### config.mk
export PLATFORM = asap7
export DESIGN_NAME = game_timer_ctrl_flat
export DESIGN_NICKNAME = d
export VERILOG_FILES = /design/src/rtl/game_timer_ctrl_if.sv /design/src/rtl/game_timer_ctrl.sv /design/src/flat_wrapper.sv
export SDC_FILE = /design/constraint.sdc
export NUM_CORES = 1
export LEC_CHECK = 0
export ABC_AREA = 1
export BUFFER_PORTS_ARGS = -buffer_cell BUFx2_ASAP7_75t_R
export CORE_MARGIN = 1.2
export CORE_UTILIZATION = 25
export CORNER = TC
export CTS_BUF_LIST = BUFx4_ASAP7_75t_R BUFx8_ASAP7_75t_R
export CTS_CLUSTER_DIAMETER = 15
export DETAILED_ROUTE_END_ITERATION = 8
export GPL_TIMING_DRIVEN = 0
export SYNTH_ARGS = -nofsm -noshare
export SYNTH_HDL_FRONTEND = slang
export SYNTH_SLANG_ARGS = --single-unit
### constraint.sdc
# times in ps, capacitances in fF
create_clock -name clk -period 360 [get_ports clk]
set_clock_uncertainty 10 [all_clocks]
set_input_delay 54 -clock clk [delete_from_list [all_inputs] [get_ports clk]]
set_output_delay 54 -clock clk [all_outputs]
set_load 0.5 [all_outputs]
### src/rtl/game_timer_ctrl_if.sv
// Command/status bundle between the game logic and the round timer.
// The warn status line is present only when TIMER_WARN_EN is defined.
interface game_timer_ctrl_if #(
  parameter int CNT_W = 8
);
  logic             load;
  logic [CNT_W-1:0] load_val;
  logic             start;
  logic             pause;
  logic             tick;
  logic [CNT_W-1:0] remaining;
  logic             running;
  logic             expired;
  logic [1:0]       state;
`ifdef TIMER_WARN_EN
  logic             warn;
`endif

  // Game logic side: issues commands, observes timer status.
  modport master (
    output load, load_val, start, pause,
`ifdef TIMER_WARN_EN
    input  warn,
`endif
    input  tick, remaining, running, expired, state
  );

  // Timer side: accepts commands, drives status.
  modport slave (
    input  load, load_val, start, pause,
`ifdef TIMER_WARN_EN
    output warn,
`endif
    output tick, remaining, running, expired, state
  );
endinterface

### src/rtl/game_timer_ctrl.sv
// Countdown round timer with an internal clock-enable prescaler.
// tick is an enable pulse on clk, never a derived clock.
// Optional feature macro: TIMER_WARN_EN adds the registered low-time warn flag.
module game_timer_ctrl #(
  parameter int TICK_DIV = 50000000,
  parameter int CNT_W    = 8,
  parameter int WARN_TH  = 5
) (
  input logic               clk,
  input logic               reset,
  game_timer_ctrl_if.slave  bus
);

  localparam int PW = (TICK_DIV > 2) ? $clog2(TICK_DIV) : 1;
  localparam logic [PW-1:0] DIV_LAST = PW'(TICK_DIV - 1);

  localparam logic [1:0] IDLE  = 2'b00;
  localparam logic [1:0] RUN   = 2'b01;
  localparam logic [1:0] PAUSE = 2'b10;
  localparam logic [1:0] DONE  = 2'b11;

  logic [1:0]       stateReg, stateNext;
  logic [PW-1:0]    prescReg, prescNext;
  logic [CNT_W-1:0] remReg, remNext;
  logic             tickReg, tickNext;
  logic             expReg, expNext;
  logic             runReg;

  // Next-state decode; load outranks pause, pause outranks start, and a pause
  // landing on the wrap cycle suppresses the tick while the prescaler holds.
  always_comb begin
    stateNext = stateReg;
    prescNext = prescReg;
    remNext   = remReg;
    tickNext  = 1'b0;
    expNext   = 1'b0;
    if (bus.load) begin
      remNext   = bus.load_val;
      prescNext = '0;
      stateNext = IDLE;
    end else begin
      case (stateReg)
        IDLE: begin
          if (bus.start && (remReg != '0)) begin
            stateNext = RUN;
            prescNext = '0;
          end
        end
        RUN: begin
          if (bus.pause) begin
            stateNext = PAUSE;
          end else if (prescReg == DIV_LAST) begin
            prescNext = '0;
            tickNext  = 1'b1;
            if (remReg != '0) begin
              remNext = remReg - 1'b1;
            end
            if (remReg == CNT_W'(1)) begin
              stateNext = DONE;
              expNext   = 1'b1;
            end
          end else begin
            prescNext = prescReg + 1'b1;
          end
        end
        PAUSE: begin
          if (bus.start) begin
            stateNext = RUN;
          end
        end
        default: begin
          remNext = '0;
        end
      endcase
    end
  end

  // Register all state and status so every output is glitch-free.
  always_ff @(posedge clk) begin
    if (reset) begin
      stateReg <= IDLE;
      prescReg <= '0;
      remReg   <= '0;
      tickReg  <= 1'b0;
      expReg   <= 1'b0;
      runReg   <= 1'b0;
    end else begin
      stateReg <= stateNext;
      prescReg <= prescNext;
      remReg   <= remNext;
      tickReg  <= tickNext;
      expReg   <= expNext;
      runReg   <= (stateNext == RUN);
    end
  end

`ifdef TIMER_WARN_EN
  logic warnReg;

  // Warn while running with few ticks left, tracking the same cycle remaining changes.
  always_ff @(posedge clk) begin
    if (reset) begin
      warnReg <= 1'b0;
    end else begin
      warnReg <= (stateNext == RUN) && (remNext <= CNT_W'(WARN_TH)) && (remNext != '0);
    end
  end

  assign bus.warn = warnReg;
`endif

  assign bus.state     = stateReg;
  assign bus.remaining = remReg;
  assign bus.tick      = tickReg;
  assign bus.expired   = expReg;
  assign bus.running   = runReg;

endmodule

### src/flat_wrapper.sv
// flat-port wrapper written by rule: the top's interface ports become plain ports
module game_timer_ctrl_flat 
#(
  parameter int TICK_DIV = 50000000,
  parameter int CNT_W    = 8,
  parameter int WARN_TH  = 5
)
  (clk, reset, bus_load, bus_load_val, bus_start, bus_pause, bus_tick, bus_remaining, bus_running, bus_expired, bus_state);
  game_timer_ctrl_if #(.CNT_W(CNT_W)) bus_i ();
  input logic clk;
  input logic reset;
  input wire logic [$bits(bus_i.load)-1:0] bus_load;
  input wire logic [$bits(bus_i.load_val)-1:0] bus_load_val;
  input wire logic [$bits(bus_i.start)-1:0] bus_start;
  input wire logic [$bits(bus_i.pause)-1:0] bus_pause;
  output wire logic [$bits(bus_i.tick)-1:0] bus_tick;
  output wire logic [$bits(bus_i.remaining)-1:0] bus_remaining;
  output wire logic [$bits(bus_i.running)-1:0] bus_running;
  output wire logic [$bits(bus_i.expired)-1:0] bus_expired;
  output wire logic [$bits(bus_i.state)-1:0] bus_state;
  assign bus_i.load = bus_load;
  assign bus_i.load_val = bus_load_val;
  assign bus_i.start = bus_start;
  assign bus_i.pause = bus_pause;
  assign bus_tick = bus_i.tick;
  assign bus_remaining = bus_i.remaining;
  assign bus_running = bus_i.running;
  assign bus_expired = bus_i.expired;
  assign bus_state = bus_i.state;
  game_timer_ctrl #(.TICK_DIV(TICK_DIV), .CNT_W(CNT_W), .WARN_TH(WARN_TH)) u_core (.clk(clk), .reset(reset), .bus(bus_i));
endmodule
### asap7_excerpts/config.mk
# Some lines of asap7/config.mk
# A value set with ?= is a default, which the design's own settings replace.
export DONT_USE_CELLS          = *x1p*_ASAP7* *xp*_ASAP7*
export DONT_USE_CELLS          += SDF* ICG*
export MIN_ROUTING_LAYER       ?= M2
export MIN_CLK_ROUTING_LAYER   ?= M4
export MAX_ROUTING_LAYER       ?= M7
### asap7_excerpts/tech.lef
# Some lines of asap7/lef/asap7_tech_1x_201209.lef
LAYER M2
  TYPE ROUTING ;
  DIRECTION HORIZONTAL ;
  WIDTH 0.018 ;
  PITCH 0.045 0.036 ;
END M2
LAYER M3
  TYPE ROUTING ;
  DIRECTION VERTICAL ;
  PITCH 0.036 ;
  WIDTH 0.018 ;
END M3
LAYER M4
  TYPE ROUTING ;
  DIRECTION HORIZONTAL ;
  PITCH 0.048 ;
  WIDTH 0.024 ;
END M4
LAYER M5
  TYPE ROUTING ;
  DIRECTION VERTICAL ;
  PITCH 0.048 ;
  WIDTH 0.024 ;
END M5
LAYER M6
  TYPE ROUTING ;
  DIRECTION HORIZONTAL ;
  PITCH 0.064 ;
  WIDTH 0.032 ;
END M6
LAYER M7
  TYPE ROUTING ;
  DIRECTION VERTICAL ;
  PITCH 0.064 ;
  WIDTH 0.032 ;
  TYPE ROUTING ;
  DIRECTION VERTICAL ;
END M7
# Some lines of asap7/lef/asap7sc7p5t_28_R_1x_220121a.lef
SITE asap7sc7p5t
  CLASS CORE ;
  SIZE 0.054 BY 0.270 ;
END asap7sc7p5t
### asap7_excerpts/setRC.tcl
# Some lines of asap7/setRC.tcl
# Resistance in kohm and capacitance in fF, per um of wire. Final timing uses extracted values instead.
set_layer_rc -layer M2 -resistance 4.62311E-02 -capacitance 1.84542E-01
set_layer_rc -layer M3 -resistance 3.63251E-02 -capacitance 1.53955E-01
set_layer_rc -layer M4 -resistance 2.03083E-02 -capacitance 1.89434E-01
set_layer_rc -layer M5 -resistance 1.93005E-02 -capacitance 1.71593E-01
set_layer_rc -layer M6 -resistance 1.18619E-02 -capacitance 1.76146E-01
set_layer_rc -layer M7 -resistance 1.25311E-02 -capacitance 1.47030E-01
set_wire_rc -signal -resistance 3.23151E-02 -capacitance 1.73323E-01
set_wire_rc -clock -resistance 5.13971E-02 -capacitance 1.44549E-01
### asap7_excerpts/cells.lib
/* An excerpt, not the whole library; the values are those that the flow read. It holds, for a
   selection of cell families, the type with the most total area after synthesis of run 1. It also
   covers part of the worst setup path after layout of run 1. Some of that path's arcs have their
   delay table, with only the index points near the path's slews and loads. Further tables are
   examples, with their first few index points only. All files have the units and conditions of the
   first. Other cells, attributes and tables are omitted. */
/* asap7/lib/NLDM/asap7sc7p5t_AO_RVT_TT_nldm_211120.lib.gz */
library (asap7sc7p5t_AO_RVT_TT_nldm_211120) {
  delay_model : table_lookup;
  capacitive_load_unit (1,ff);
  leakage_power_unit : "1pW";
  time_unit : "1ps";
  voltage_unit : "1V";
  input_threshold_pct_fall : 50;
  input_threshold_pct_rise : 50;
  nom_temperature : 25;
  nom_voltage : 0.7;
  output_threshold_pct_fall : 50;
  output_threshold_pct_rise : 50;
  slew_lower_threshold_pct_fall : 10;
  slew_lower_threshold_pct_rise : 10;
  slew_upper_threshold_pct_fall : 90;
  slew_upper_threshold_pct_rise : 90;
  operating_conditions (PVT_0P7V_25C) {
    process : 1;
    temperature : 25;
    voltage : 0.7;
  }
  cell (AOI21x1_ASAP7_75t_R) {
    area : 0.11664;
    leakage_power () {
      value : 126.959;
    }
    pin (Y) {
      direction : output;
      function : "(!A1 * !B) + (!A2 * !B)";
      max_capacitance : 23.04;
    }
    pin (A1) {
      direction : input;
      capacitance : 1.11252;
    }
    pin (A2) {
      direction : input;
      capacitance : 0.963289;
    }
    pin (B) {
      direction : input;
      capacitance : 1.13437;
    }
  }
}
/* asap7/lib/NLDM/asap7sc7p5t_INVBUF_RVT_TT_nldm_220122.lib.gz */
library (asap7sc7p5t_INVBUF_RVT_TT_nldm_211120) {
  lu_table_template (delay_template_7x7_x1) {
    variable_1 : input_net_transition;
    variable_2 : total_output_net_capacitance;
  }
  cell (BUFx6f_ASAP7_75t_R) {
    area : 0.1458;
    pin (Y) {
      direction : output;
      function : "A";
      max_capacitance : 184.32;
      timing () {
        related_pin : "A";
        timing_sense : positive_unate;
        timing_type : combinational;
        cell_fall (delay_template_7x7_x1) {
          index_1 ("10, 20");
          index_2 ("11.52, 23.04");
          values ( \
            "23.7036, 30.4251", \
            "27.2467, 33.9522" \
          );
        }
      }
    }
    pin (A) {
      direction : input;
      capacitance : 1.20287;
    }
  }
  cell (INVx5_ASAP7_75t_R) {
    area : 0.10206;
    pin (Y) {
      direction : output;
      function : "!A";
      max_capacitance : 184.32;
      timing () {
        related_pin : "A";
        timing_sense : negative_unate;
        timing_type : combinational;
        cell_fall (delay_template_7x7_x1) {
          index_1 ("80, 160, 320");
          index_2 ("5.76, 11.52");
          values ( \
            "20.7386, 29.2722", \
            "27.2404, 38.8749", \
            "35.0684, 51.1688" \
          );
        }
      }
    }
    pin (A) {
      direction : input;
      capacitance : 2.90749;
    }
  }
}
/* asap7/lib/NLDM/asap7sc7p5t_OA_RVT_TT_nldm_211120.lib.gz */
library (asap7sc7p5t_OA_RVT_TT_nldm_211120) {
  cell (OAI21x1_ASAP7_75t_R) {
    area : 0.11664;
    leakage_power () {
      value : 140.085;
    }
    pin (Y) {
      direction : output;
      function : "(!A1 * !A2) + (!B)";
      max_capacitance : 46.08;
    }
    pin (A1) {
      direction : input;
      capacitance : 1.1124;
    }
    pin (A2) {
      direction : input;
      capacitance : 0.952497;
    }
    pin (B) {
      direction : input;
      capacitance : 1.25069;
    }
  }
}
/* asap7/lib/NLDM/asap7sc7p5t_SEQ_RVT_TT_nldm_220123.lib */
library (asap7sc7p5t_SEQ_RVT_TT_nldm_220123) {
  power_lut_template (passive_power_template_7x1) {
    variable_1 : input_transition_time;
  }
  cell (DFFHQNx1_ASAP7_75t_R) {
    area : 0.2916;
    leakage_power () {
      value : 229.737;
    }
    pin (QN) {
      direction : output;
      function : "IQN";
      max_capacitance : 46.08;
    }
    pin (CLK) {
      direction : input;
      capacitance : 0.474736;
      internal_power () {
        when : "(!D * !QN)";
        fall_power (passive_power_template_7x1) {
          index_1 ("5, 10, 20");
          values ( \
            "0.573837, 0.570405, 0.564506" \
          );
        }
      }
    }
    pin (D) {
      direction : input;
      capacitance : 0.558822;
    }
    ff (IQN,IQNN) {
      clocked_on : "CLK";
      next_state : "!D";
    }
  }
}
/* asap7/lib/NLDM/asap7sc7p5t_SIMPLE_RVT_TT_nldm_211120.lib.gz */
library (asap7sc7p5t_SIMPLE_RVT_TT_nldm_211120) {
  lu_table_template (delay_template_7x7_x1) {
    variable_1 : input_net_transition;
    variable_2 : total_output_net_capacitance;
  }
  cell (NAND2x1_ASAP7_75t_R) {
    area : 0.08748;
    leakage_power () {
      value : 91.2355;
    }
    pin (Y) {
      direction : output;
      function : "(!A) + (!B)";
      max_capacitance : 46.08;
    }
    pin (A) {
      direction : input;
      capacitance : 0.990183;
    }
    pin (B) {
      direction : input;
      capacitance : 0.990331;
    }
  }
  cell (NAND3x2_ASAP7_75t_R) {
    area : 0.2916;
    pin (Y) {
      direction : output;
      function : "(!A) + (!B) + (!C)";
      max_capacitance : 92.16;
      timing () {
        related_pin : "C";
        timing_sense : negative_unate;
        timing_type : combinational;
        cell_rise (delay_template_7x7_x1) {
          index_1 ("20, 40, 80");
          index_2 ("1.44, 2.88");
          values ( \
            "19.8865, 22.8768", \
            "26.763, 30.3928", \
            "37.1253, 41.7098" \
          );
        }
      }
    }
    pin (A) {
      direction : input;
      capacitance : 2.64384;
    }
    pin (B) {
      direction : input;
      capacitance : 2.58437;
    }
    pin (C) {
      direction : input;
      capacitance : 2.38467;
    }
  }
  cell (NOR2x1_ASAP7_75t_R) {
    area : 0.08748;
    leakage_power () {
      value : 82.0628;
    }
    pin (Y) {
      direction : output;
      function : "(!A * !B)";
      max_capacitance : 46.08;
    }
    pin (A) {
      direction : input;
      capacitance : 1.00136;
    }
    pin (B) {
      direction : input;
      capacitance : 1.01718;
    }
  }
  cell (NOR2x2_ASAP7_75t_R) {
    area : 0.1458;
    pin (Y) {
      direction : output;
      function : "(!A * !B)";
      max_capacitance : 92.16;
      timing () {
        related_pin : "A";
        timing_sense : negative_unate;
        timing_type : combinational;
        cell_fall (delay_template_7x7_x1) {
          index_1 ("10, 20, 40, 80");
          index_2 ("1.44, 2.88, 5.76");
          values ( \
            "10.4477, 12.9059, 17.7242", \
            "13.5865, 16.426, 21.2654", \
            "18.053, 21.9103, 27.9938", \
            "24.284, 29.2631, 37.7358" \
          );
        }
      }
    }
    pin (A) {
      direction : input;
      capacitance : 1.93079;
    }
    pin (B) {
      direction : input;
      capacitance : 2.05083;
    }
  }
}
; ---- The excerpt's cells in the synthesized netlist of run 1
[synth_cells_by_type]
columns = cell, count, area_um2
row1 = DFFHQNx1, 39, 11.372
row2 = NAND2x1, 41, 3.587
row3 = NOR2x1, 33, 2.887
row4 = OAI21x1, 23, 2.683
row5 = AOI21x1, 22, 2.566
row6 = NOR2x2, 5, 0.729
row7 = NAND3x2, 2, 0.583
row8 = INVx5, 2, 0.204
row9 = BUFx6f, 1, 0.146
row10 = types not in the excerpt (23), 151, 13.282
row11 = total, 319, 38.039

; ---- Slew, load and delay along the final worst setup path of run 1
; Extracted parasitics: loads include the wires, and delays are computed at the effective capacitance, not at the whole load.
[layout_launch]
path_type = register -> register
launch_clk_at_ps = 57.0
[layout_path_arcs]
columns = cell, arc, edges, input_wire_delay_ps, input_transition_ps, load_fF, cell_delay_ps
row1 = DFFHQNx1, CLK->QN, rise->fall, 0.0, 25.1, 4.53, 72.3
row2 = NAND2x2, A->Y, fall->rise, 0.3, 47.7, 3.03, 27.4
row3 = NOR2x2, B->Y, rise->fall, 0.2, 28.4, 6.78, 24.2
row4 = NAND3x2, C->Y, fall->rise, 0.5, 30.2, 2.32, 25.4
row5 = AOI21x1, A2->Y, rise->fall, 0.3, 26.6, 1.25, 13.8
row6 = BUFx6f, A->Y, fall->fall, 0.1, 18.3, 12.55, 25.7
row7 = OAI21x1, A2->Y, fall->rise, 1.3, 21.4, 10.89, 52.4
row8 = INVx5, A->Y, rise->fall, 2.6, 106.2, 10.13, 29.2
row9 = NAND2x2, A->Y, fall->rise, 2.1, 40.2, 1.90, 22.5
row10 = NOR2x2, A->Y, rise->fall, 0.1, 22.3, 0.60, 12.4
[layout_path_end]
t_arrival_ps = 369.7
required_time_ps = 402.8
setup_slack_ps = 33.1

==> metrics.md, run 1 <==
| Metric | Value |
|---|---|
| Final wirelength | `just under 700 um` |
| Synthesized flop and latch total | `39` |
| Number of diodes | `0` |
| Number of global-route vias before repair | `2530` |
| Fillers | `between 700 and 800` |
| Yosys warnings | `1` |
| Area of placed instances | `roughly 42 sq um` |
| Setup crit end kind | `flip-flop` |
| Worst-Margin Slew | `roughly 110 ps` |
| Layout area overhead | `13.3%` |
| Max Fclk | `about 3000 MHz` |
| Via density | `slightly below 6` |
| Net Switching | `0.0761 mW` |
| Die span in x | `about 15 um` |
| Reg-to-reg slack, setup | `33 ps` |
| TritonCTS clock tree | `done` |
| Layout cell share with drive strength beyond 1 | `23.4%` |
| Grt ovf | `0` |
| Max Transition Viols Final | `0` |
| First-pass GRT wire length | `1120 um` |
| Hold_sp | `reset` |
| Setup tns final | `0 ps` |
| GRT Total Usage | `around 4%` |
| # nets final | `362` |
| Clock buffer depth | `2` |
| Routed Antenna Nets | `0` |
| Main synth FF type | `DFFHQNx1` |
| Largest cells by area after synthesis | `DFFHQNx1 30%, NAND2x1 9.4%, NOR2x1 7.6%` |
| Core area | `around 150 sq um` |
| Clock Latency Late Sink | `roughly 57 ps` |
| Total number of vias | `roughly 2600` |
| CTS Buf Count | `5` |
| Critical path arrival | `about 370 ps` |
| # setup viols final | `0` |
| Max_slew headroom | `between 60% and 70%` |
| Drc violations | `0` |
| Most frequent cells in the layout | `52 x INVx1, 41 x NAND2x1, 39 x DFFHQNx1, 33 x NOR2x1, 28 x BUFx2` |
| Placed Instances | `about 430` |
| Avg WL per Cell | `1.56 um` |
| Reg2Reg Depth | `9` |
| Number of I/O pins | `26` |
| Final total power | `0.256 mW` |
| Clk slew on worst S/H paths | `25 ps` |
| Largest net degree at the start of global routing | `13` |
| Register area share after synthesis | `29.9%` |
| Commonest non-fill, non-tap cell in the layout | `INVx1` |
| Worst hold path type | `in2reg` |
| Internal | `approximately 0.18 mW` |
| 1st-iter DRT viols | `55` |
| PostCTS Resize Cnt | `0` |
| Final Instance Count excl. Fillers | `440` |
| Clock power share | `approximately 31%` |
| GPL Wtd Cong | `around 0.56` |
| Reg2reg end | `u_core.prescReg[15]` |
| Synth Cell Area | `38.0 sq um` |
| Synth unique cells | `32` |
| 1st-pass router iterations | `3` |
| Share of the synthesized area in the top cell type | `between 20% and 30%` |
| Die Y | `approximately 15 um` |
| # rows | `45` |
| Placed wire-length estimate | `546 um` |
| Mapped Nets | `332` |
| Status | `finished, final reports clean` |
| Yosys top cell by area | `DFFHQNx1` |
| Critical Path Source | `u_core.bus.remaining[0]` |
| Worst Hold End | `u_core.bus.remaining[4]` |
| Post-CTS Repair Setup Buffers | `0` |
| Initial core utilization | `25.5%` |
| Minimum clock period | `approximately 330 ps` |
| Final period util | `between 90% and 100%` |
| WP data required | `403 ps` |
| Critical path launch point type | `flip-flop` |
| Maximum VDD drop | `slightly below 2 mV` |
| Hold_buf cts | `0` |
| CTS Root Cell | `BUFx4` |
| Cell area after layout | `approximately 43 sq um` |
| Reg2reg start | `u_core.bus.remaining[0]` |
| Syn avg cell area | `roughly 0.12 sq um` |
| Die footprint | `217 sq um` |
| P_leak | `between 30 and 40 nW` |
| RSZ-0062 raised after global routing | `false` |
| Power share of the combinational group | `17.9%` |
| Buffers on Ports | `23` |
| Switching Fraction | `between 20% and 30%` |
| Post-synth ARST share | `0%` |
| WHS Path Cells | `2` |
| Reg power frac | `51.6%` |
| WS Path Type | `reg2reg` |
| CTS H-tree lvls | `2` |
| Cells after synthesis | `around 320` |
| Pwr dens | `around 6000 nW/um^2` |
| Num Clock Sinks | `39` |
| Max-cap violations | `0` |
| Fin. Hold Viols | `0` |
| Worst Path Max Fanout | `10` |
[critical path, cell delays in order (launching register included)]
cell and delay (ps):
DFFHQNx1 72, NAND2x2 27, NOR2x2 24, NAND3x2 25
AOI21x1 14, BUFx6f 26, OAI21x1 52, INVx5 29
NAND2x2 22, NOR2x2 12
[final cells by class]
class / count / area, sq um / area share [%]
tap: 90 / 2.62 / 6.09
multi-input combinational: 217 / 23.5 / 54.5
clock buffer: 6 / 0.612 / 1.42
sequential: 39 / 11.4 / 26.4
inverter: 57 / 2.67 / 6.19
clock inverter: 2 / 0.146 / 0.338
timing repair buffer: 23 / 1.68 / 3.89
buffer: 6 / 0.510 / 1.18
[stage by stage]
stage | hold WS [ps] | worst slack, ps | utilization (%)
5_1_grt | 12.5 | 19.5 | 28.9
3_3_place_gp | 56.2 | 38.1 | 28.4
6_report | 12.8 | 33.1 | 28.9
3_5_place_dp | 57.0 | 38.5 | 28.4
2_1_floorplan | 50.4 | 61.1 | -
4_1_cts | 12.1 | 32.4 | 28.9
[power groups by stage]
stage                     clock network, mW  logic [mW]  registers [mW]
after floorplan                           0      0.0379           0.137
after global placement                    0      0.0459           0.138
after detailed placement                  0      0.0460           0.138
after CTS                            0.0804      0.0461           0.132
after global routing                 0.0840      0.0481           0.132
final                                0.0782      0.0457           0.132
[cell usage after synthesis, types with 6 or more instances]
library cell  number
XOR2x2             6
NAND2x1           41
DFFHQNx1          39
AND4x1            10
AND2x2            13
INVx1             52
AO21x1             7
OAI21x1           23
NOR2x1            33
AOI21x1           22
AND3x1            15
AO22x1             6
[registers in the layout, indices dropped and copies added (netlist names)]
name	count
u_core.bus.expired	1
u_core.bus.state	2
u_core.bus.tick	1
u_core.prescReg	26
u_core.bus.remaining	8
u_core.bus.running	1
[layer usage]
layer | vias to the layer above | GRT usage, % | wire [um]
M5 | 0 | 1.52 | 31
M1 | 1089 | - | -
M6 | 0 | 0 | 0
M7 | - | 0 | 0
M3 | 89 | 8.17 | 346
M4 | 28 | 0.757 | 28
M2 | 1395 | 8.91 | 280
[worst max-delay path by stage]
stage	cells after the start	slack, ps	to
after floorplan	10	61	u_core.prescReg[24]
after global placement	9	38	u_core.prescReg[15]
after detailed placement	9	39	u_core.prescReg[15]
after CTS	9	32	u_core.prescReg[15]
after global routing	9	19	u_core.prescReg[15]
final	9	33	u_core.prescReg[15]
[logic make-up (layout without fill, tap and decap cells)]
family	count (synthesis)	after routing	share of synthesized area (%)
flip-flops	39	39	29.9
XOR/XNOR	7	7	2.95
AO/OA/AOI/OAI	68	68	21.2
AND/OR/NAND/NOR	142	142	37.6
buffers and inverters	63	94	8.36
Note: power is estimated with default switching activity, not from simulation.
==> run 2, diff against run 1 <==
==> constraint.sdc (replaced) <==
# times in ps, capacitances in fF
create_clock -name clk -period 300 [get_ports clk]
set_clock_uncertainty 10 [all_clocks]
set_input_delay 15 -clock clk [delete_from_list [all_inputs] [get_ports clk]]
set_output_delay 15 -clock clk [all_outputs]
set_load 0.5 [all_outputs]
==> run 2 against run 1 <==
Effect of this change:
- final area is 7.3% higher
- register-to-register slack got worse by 26 ps
- largest cell class unchanged
- utilization up 2.1 points
- critical endpoint is now u_core.prescReg[17]
- critical path type unchanged
- global-route usage rose by 0.20 points
==> metrics.md, run 2 (same netlist as run 1, synthesis figures left out) <==
| Metric | Value |
|---|---|
| First-pass GRT wire length | `1180 um (+5.2%)` |
| Setup crit end kind | `flip-flop` |
| Top Family by Delay on Critical Path | `simple AND/OR/NAND/NOR gates` |
| P_leak | `39.2 nW (+15%)` |
| Worst Path Max Fanout | `6 (-4)` |
| Reg power frac | `50.0% (-1.6 points)` |
| WS Path Type | `reg2reg` |
| Status | `finished, final reports clean` |
| Cell repeated most along the worst path | `NOR2x1` |
| Placed wire-length estimate | `546 um (unchanged)` |
| Pwr dens | `6840 nW/um^2 (+15%)` |
| Number of global-route vias before repair | `2684 (+6.1%)` |
| 1st-iter DRT viols | `54 (-1.8%)` |
| # nets final | `398 (+9.9%)` |
| 1st-pass router iterations | `3 (unchanged)` |
| Max Transition Viols Final | `0 (unchanged)` |
| Max Fclk | `3420 MHz (+12%)` |
| Most frequent cells in the layout | `51 x INVx1, 46 x BUFx2, 40 x NAND2x1, 39 x DFFHQNx1, 32 x NOR2x1` |
| Via density | `5.85 (-1.1%)` |
| Core area | `149 sq um (unchanged)` |
| GPL Wtd Cong | `0.559 (unchanged)` |
| Worst hold path type | `in2reg` |
| # setup viols final | `0 (unchanged)` |
| Clock buffer depth | `2 (unchanged)` |
| Final wirelength | `731 um (+6.3%)` |
| CTS H-tree lvls | `2 (unchanged)` |
| Worst-Margin Slew | `92.0 ps (-14.4 ps)` |
| Routed Antenna Nets | `0 (unchanged)` |
| Max reg flops | `26 (unchanged)` |
| CTS Buf Count | `5 (unchanged)` |
| Commonest non-fill, non-tap cell in the layout | `INVx1` |
| Die footprint | `217 sq um (unchanged)` |
| Critical path arrival | `332 ps (-38 ps)` |
| Switching Fraction | `29.8% (+0.11 points)` |
| Avg WL per Cell | `1.54 um (-1.8%)` |
| Die Y | `14.7 um (unchanged)` |
| Slowest library cell on the worst path | `DFFHQNx1` |
| Net Switching | `0.0944 mW (+24%)` |
| GRT Total Usage | `4.19% (+0.20 points)` |
| Grt ovf | `0 (unchanged)` |
| Cells along the critical path | `NOR2x1 > AND2x2 > NAND2x1 > NOR2x1 > AOI21x1 > OAI21x1 > BUFx6f > NOR2x1 > OA21x2` |
| Largest net degree at the start of global routing | `13 (unchanged)` |
| Number of I/O pins | `26 (unchanged)` |
| Buffers on Ports | `23 (unchanged)` |
| Clk slew on worst S/H paths | `26 ps (about the same)` |
| RSZ-0062 raised after global routing | `false` |
| DP Worst Slack | `-21.5 ps (-60.0 ps)` |
| Layout cell share with drive strength beyond 1 | `31.6% (+8.2 points)` |
| Layout area overhead | `21.6%` |
| Minimum clock period | `293 ps (-34.2 ps)` |
| Worst path max stage delay | `67 ps (-6 ps)` |
| Reg with most FFs | `u_core.prescReg` |
| Final total power | `0.317 mW (+24%)` |
| TritonCTS clock tree | `done` |
| Maximum VDD drop | `2.38 mV (+20%)` |
| Initial core utilization | `25.5% (unchanged)` |
| Max-cap violations | `0 (unchanged)` |
| Internal | `0.222 mW (+23%)` |
| Max_slew headroom | `71.2% (+4.5 points)` |
| Final period util | `97.5% (+6.7 points)` |
| Worst path bufs/invs | `1 (-1)` |
| Fin. Hold Viols | `0 (unchanged)` |
| Setup ws final | `7.37 ps (-25.8 ps)` |
| Power share of the combinational group | `20.2% (+2.3 points)` |
| # rows | `45 (unchanged)` |
| Die span in x | `14.7 um (unchanged)` |
| Total number of vias | `2783 (+7.0%)` |
| Clock Latency Late Sink | `58 ps (about the same)` |
| Number of diodes | `0 (unchanged)` |
| Critical path launch point type | `flip-flop` |
| Drc violations | `0 (unchanged)` |
| WP data required | `339 ps (-63 ps)` |
| Num Clock Sinks | `39 (unchanged)` |
| Clock power share | `29.9% (-0.6 points)` |
| CTS Root Cell | `BUFx4` |
-- run 2: changes by cell type in the layout (fill, tap and decap cells not counted), sizes merged --
cell	before	now
BUF	35	71
-- run 2: stage by stage --
stage,std cells,util [%],hold WS (ps),instance area (sq um),setup TNS (ps)
after global placement,432,28.4,38.6,42.3,-162
after detailed placement,432,28.4,38.9,42.3,-195
final,476,31.1,0.503,46.2,0
after floorplan,319,-,19.6,38.0,0
after CTS,466,30.4,0.0910,45.3,0
after global routing,476,31.1,-0.130,46.2,0
-- run 2: per-layer routing --
metal / GRT usage (%) / vias to the layer above / wire length [um]
M6: 0 / 0 / 0
M1: - / 1161 / -
M2: 9.11 / 1481 / 286
M5: 1.48 / 0 / 28
M4: 0.904 / 30 / 38
M7: 0 / - / 0
M3: 8.77 / 111 / 377
-- run 2: power by group through the flow --
| stage | registers [mW] | clock network (mW) | logic (mW) |
|---|---|---|---|
| 5_1_grt | 0.158 | 0.101 | 0.0671 |
| 3_3_place_gp | 0.165 | 0 | 0.0550 |
| 2_1_floorplan | 0.165 | 0 | 0.0454 |
| 4_1_cts | 0.158 | 0.0965 | 0.0627 |
| 3_5_place_dp | 0.165 | 0 | 0.0552 |
| 6_report | 0.158 | 0.0946 | 0.0638 |
-- run 2: layout make-up --
class / count / area, sq um
sequential: 39 / 11.4
inverter: 57 / 2.68
tap: 90 / 2.62
clock inverter: 2 / 0.146
timing repair buffer: 59 / 4.67
fill: 696 / 103
clock buffer: 6 / 0.612
buffer: 6 / 0.525
multi-input combinational: 217 / 23.6
-- run 2: worst min-delay path, cell delays in order --
cell and delay [ps]:
BUFx2 16, INVx1 9, OA21x2 20, INVx1 7
OAI21x1 7, NOR2x1 8
-- run 2: worst paths after layout --
check / start / to / slack, ps / cells after the start
worst max register to register: u_core.prescReg[21] / u_core.prescReg[17] / 7 / 9
worst max-delay path: u_core.prescReg[21] / u_core.prescReg[17] / 7 / 9
worst min register to register: u_core.prescReg[20] / u_core.prescReg[20] / 56 / 1
worst min-delay path: bus_start / u_core.bus.running / 0.5 / 6
-- run 2: repair_timing --
item	in CTS	in global routing
resized for setup	1	4
setup buffers	7	10
hold endpoints to repair	10	0
setup endpoints to repair	23	11
hold buffers	19	0
pin swaps	2	3
gates cloned	0	0
==> run 3, diff against run 2 <==
--- a/config.mk
+++ b/config.mk
@@ -14,6 +14,7 @@
 export CTS_CLUSTER_DIAMETER = 15
 export DETAILED_ROUTE_END_ITERATION = 8
 export GPL_TIMING_DRIVEN = 0
+export PLACE_DENSITY_LB_ADDON = 0.08
 export SYNTH_ARGS = -nofsm -noshare
 export SYNTH_HDL_FRONTEND = slang
 export SYNTH_SLANG_ARGS = --single-unit
==> run 3 against run 2 <==
Effect of this change:
- critical path depth fell by 2
- maximum frequency down 0.16%
- final area is 2.8% higher
- sequential share of layout area fell by 0.63 points
- power increased by 1.6%
- combinational power increased by 7.7%
- largest cell class unchanged
- largest power group unchanged
==> metrics.md, run 3 (same netlist as run 1, synthesis figures left out) <==
| Metric | Value |
|---|---|
| Placed Instances | `432 (unchanged)` |
| Worst hold path type | `in2reg` |
| WS Path Type | `reg2reg` |
| Maximum VDD drop | `2.18 mV (-8.5%)` |
| Final period util | `97.7% (+0.16 points)` |
| M4 wire len | `38 um (unchanged)` |
| Number of diodes | `0 (unchanged)` |
| CTS H-tree lvls | `2 (unchanged)` |
| # rows | `45 (unchanged)` |
| M2 Wirelength | `385 um (+35%)` |
| Die footprint | `217 sq um (unchanged)` |
| Slowest library cell on the worst path | `DFFHQNx1` |
| Initial core utilization | `25.5% (unchanged)` |
| Largest net degree at the start of global routing | `14 (+1)` |
| Via density | `5.61 (-4.0%)` |
| Top Family by Delay on Critical Path | `simple AND/OR/NAND/NOR gates` |
| Fin. Hold Viols | `0 (unchanged)` |
| Grt ovf | `0 (unchanged)` |
| P_leak | `41.2 nW (+5.1%)` |
| WP data required | `337 ps (-2 ps)` |
| Pwr dens | `6760 nW/um^2 (-1.2%)` |
| Critical path arrival | `330 ps (-2 ps)` |
| Buffers on Ports | `23 (unchanged)` |
| Minimum clock period | `293 ps (+0.473 ps)` |
| Final Instance Count excl. Fillers | `492 (+3.4%)` |
| Grt M3 use | `9.75% (+0.98 points)` |
| Reg-to-reg slack, setup | `7 ps (about the same)` |
| 1st-iter DRT viols | `47 (-13%)` |
| Reg with most FFs | `u_core.prescReg` |
| Die span in x | `14.7 um (unchanged)` |
| Clk slew on worst S/H paths | `27 ps (about the same)` |
| Commonest non-fill, non-tap cell in the layout | `BUFx2` |
| Layout cell share with drive strength beyond 1 | `34.8% (+3.2 points)` |
| Drc violations | `0 (unchanged)` |
| Number of global-route vias before repair | `2718 (+1.3%)` |
| Clock Latency Late Sink | `60 ps (+2 ps)` |
| Top Usage Layer GRT | `M2` |
| First-pass GRT wire length | `1330 um (+13%)` |
| CTS Root Cell | `BUFx4` |
| Core area | `149 sq um (unchanged)` |
| Max_slew headroom | `68.6% (-2.7 points)` |
| Final total power | `0.322 mW (+1.6%)` |
| Status | `finished, final reports clean` |
| Worst Path Max Fanout | `6 (unchanged)` |
| # setup viols final | `0 (unchanged)` |
| Num Clock Sinks | `39 (unchanged)` |
| Cell area after layout | `47.5 sq um (+2.8%)` |
| Max Fclk | `3410 MHz (-0.16%)` |
| Global routing usage on M4 | `1.81% (+0.90 points)` |
| Layout area overhead | `25.0%` |
| Worst path bufs/invs | `1 (unchanged)` |
| Clock buffer depth | `2 (unchanged)` |
| Routed Antenna Nets | `0 (unchanged)` |
| Max-cap violations | `0 (unchanged)` |
| Worst-Margin Slew | `101 ps (+8.62 ps)` |
| Critical path launch point type | `flip-flop` |
| Avg WL per Cell | `1.72 um (+12%)` |
| Total number of vias | `2761 (-0.79%)` |
| # nets final | `414 (+4.0%)` |
| Most frequent cells in the layout | `55 x BUFx2, 50 x INVx1, 40 x NAND2x1, 38 x DFFHQNx1, 32 x NOR2x1` |
| Final wirelength | `844 um (+15%)` |
| Cells along the critical path | `AND4x2 > NAND2x1 > OAI21x1 > AND2x2 > INVx1 > AO21x1 > AOI21x1` |
| Max reg flops | `26 (unchanged)` |
| GRT Total Usage | `4.98% (+0.78 points)` |
| Worst path max stage delay | `67 ps (about the same)` |
| Area of placed instances | `42.3 sq um (unchanged)` |
| 1st-pass router iterations | `3 (unchanged)` |
| Number of I/O pins | `26 (unchanged)` |
| M3 wire length | `401 um (+6.4%)` |
| Setup ws final | `6.90 ps (-0.473 ps)` |
| GPL Wtd Cong | `0.510 (-8.8%)` |
| RSZ-0062 raised after global routing | `false` |
| Max Transition Viols Final | `0 (unchanged)` |
| CTS Buf Count | `5 (unchanged)` |
| Placed wire-length estimate | `612 um (+12%)` |
| Grt M2 use | `11.2% (+2.1 points)` |
| Setup crit end kind | `flip-flop` |
| Die Y | `14.7 um (unchanged)` |
| DP Worst Slack | `-25.2 ps (-3.72 ps)` |
| TritonCTS clock tree | `done` |
-- run 3: area by class of cell --
cell class                      instances  area (sq um)
Fill cell                             738           101
Multi-Input combinational cell        217          23.6
Sequential cell                        39          11.4
Timing Repair Buffer                   75          5.93
Inverter                               57          2.70
Tap cell                               90          2.62
Buffer                                  6         0.525
Clock buffer                            5         0.510
Clock inverter                          3         0.233
-- run 3: worst reg2reg max path, stage delays in order, from the launching register on --
cell      delay (ps)
DFFHQNx1          67
AND4x2            49
NAND2x1           20
OAI21x1           25
AND2x2            40
INVx1             28
AO21x1            30
AOI21x1           13
-- run 3: worst paths after layout --
check	cells after the start	end	startpoint
max	7	u_core.prescReg[9]	u_core.bus.remaining[4]
min	4	u_core.bus.remaining[0]	reset
max reg2reg	7	u_core.prescReg[9]	u_core.bus.remaining[4]
min reg2reg	1	u_core.prescReg[20]	u_core.prescReg[20]
-- run 3: power by group --
group	leakage, nW	switching (mW)	internal [mW]	total [mW]
Combinational	31.7	0.0383	0.0304	0.0687
Sequential	8.62	0.00229	0.156	0.158
Clock	0.853	0.0603	0.0346	0.0949
Total	41.2	0.101	0.221	0.322
-- run 3: timing repair --
item                       CTS  global route
gates resized for setup      3             4
hold buffers                28             0
pin swaps                    2             6
setup endpoints to repair   26            23
hold endpoints to repair    11             0
setup buffers               10            14
-- run 3: layer usage --
metal | part of all wire, % | vias up
M1 | - | 1193
M2 | 46 | 1483
M3 | 48 | 66
M4 | 4.5 | 19
M5 | 2.1 | 0
M6 | 0 | 0
M7 | 0 | -
-- run 3: per-stage QoR --
stage	util [%]	hold slack, ps	setup TNS, ps
finish	31.9	5.14	0
detailed placement	28.4	40.2	-240
floorplan	-	19.6	0
CTS	31.1	5.22	0
global route	31.9	5.65	0
global placement	28.4	40.1	-298
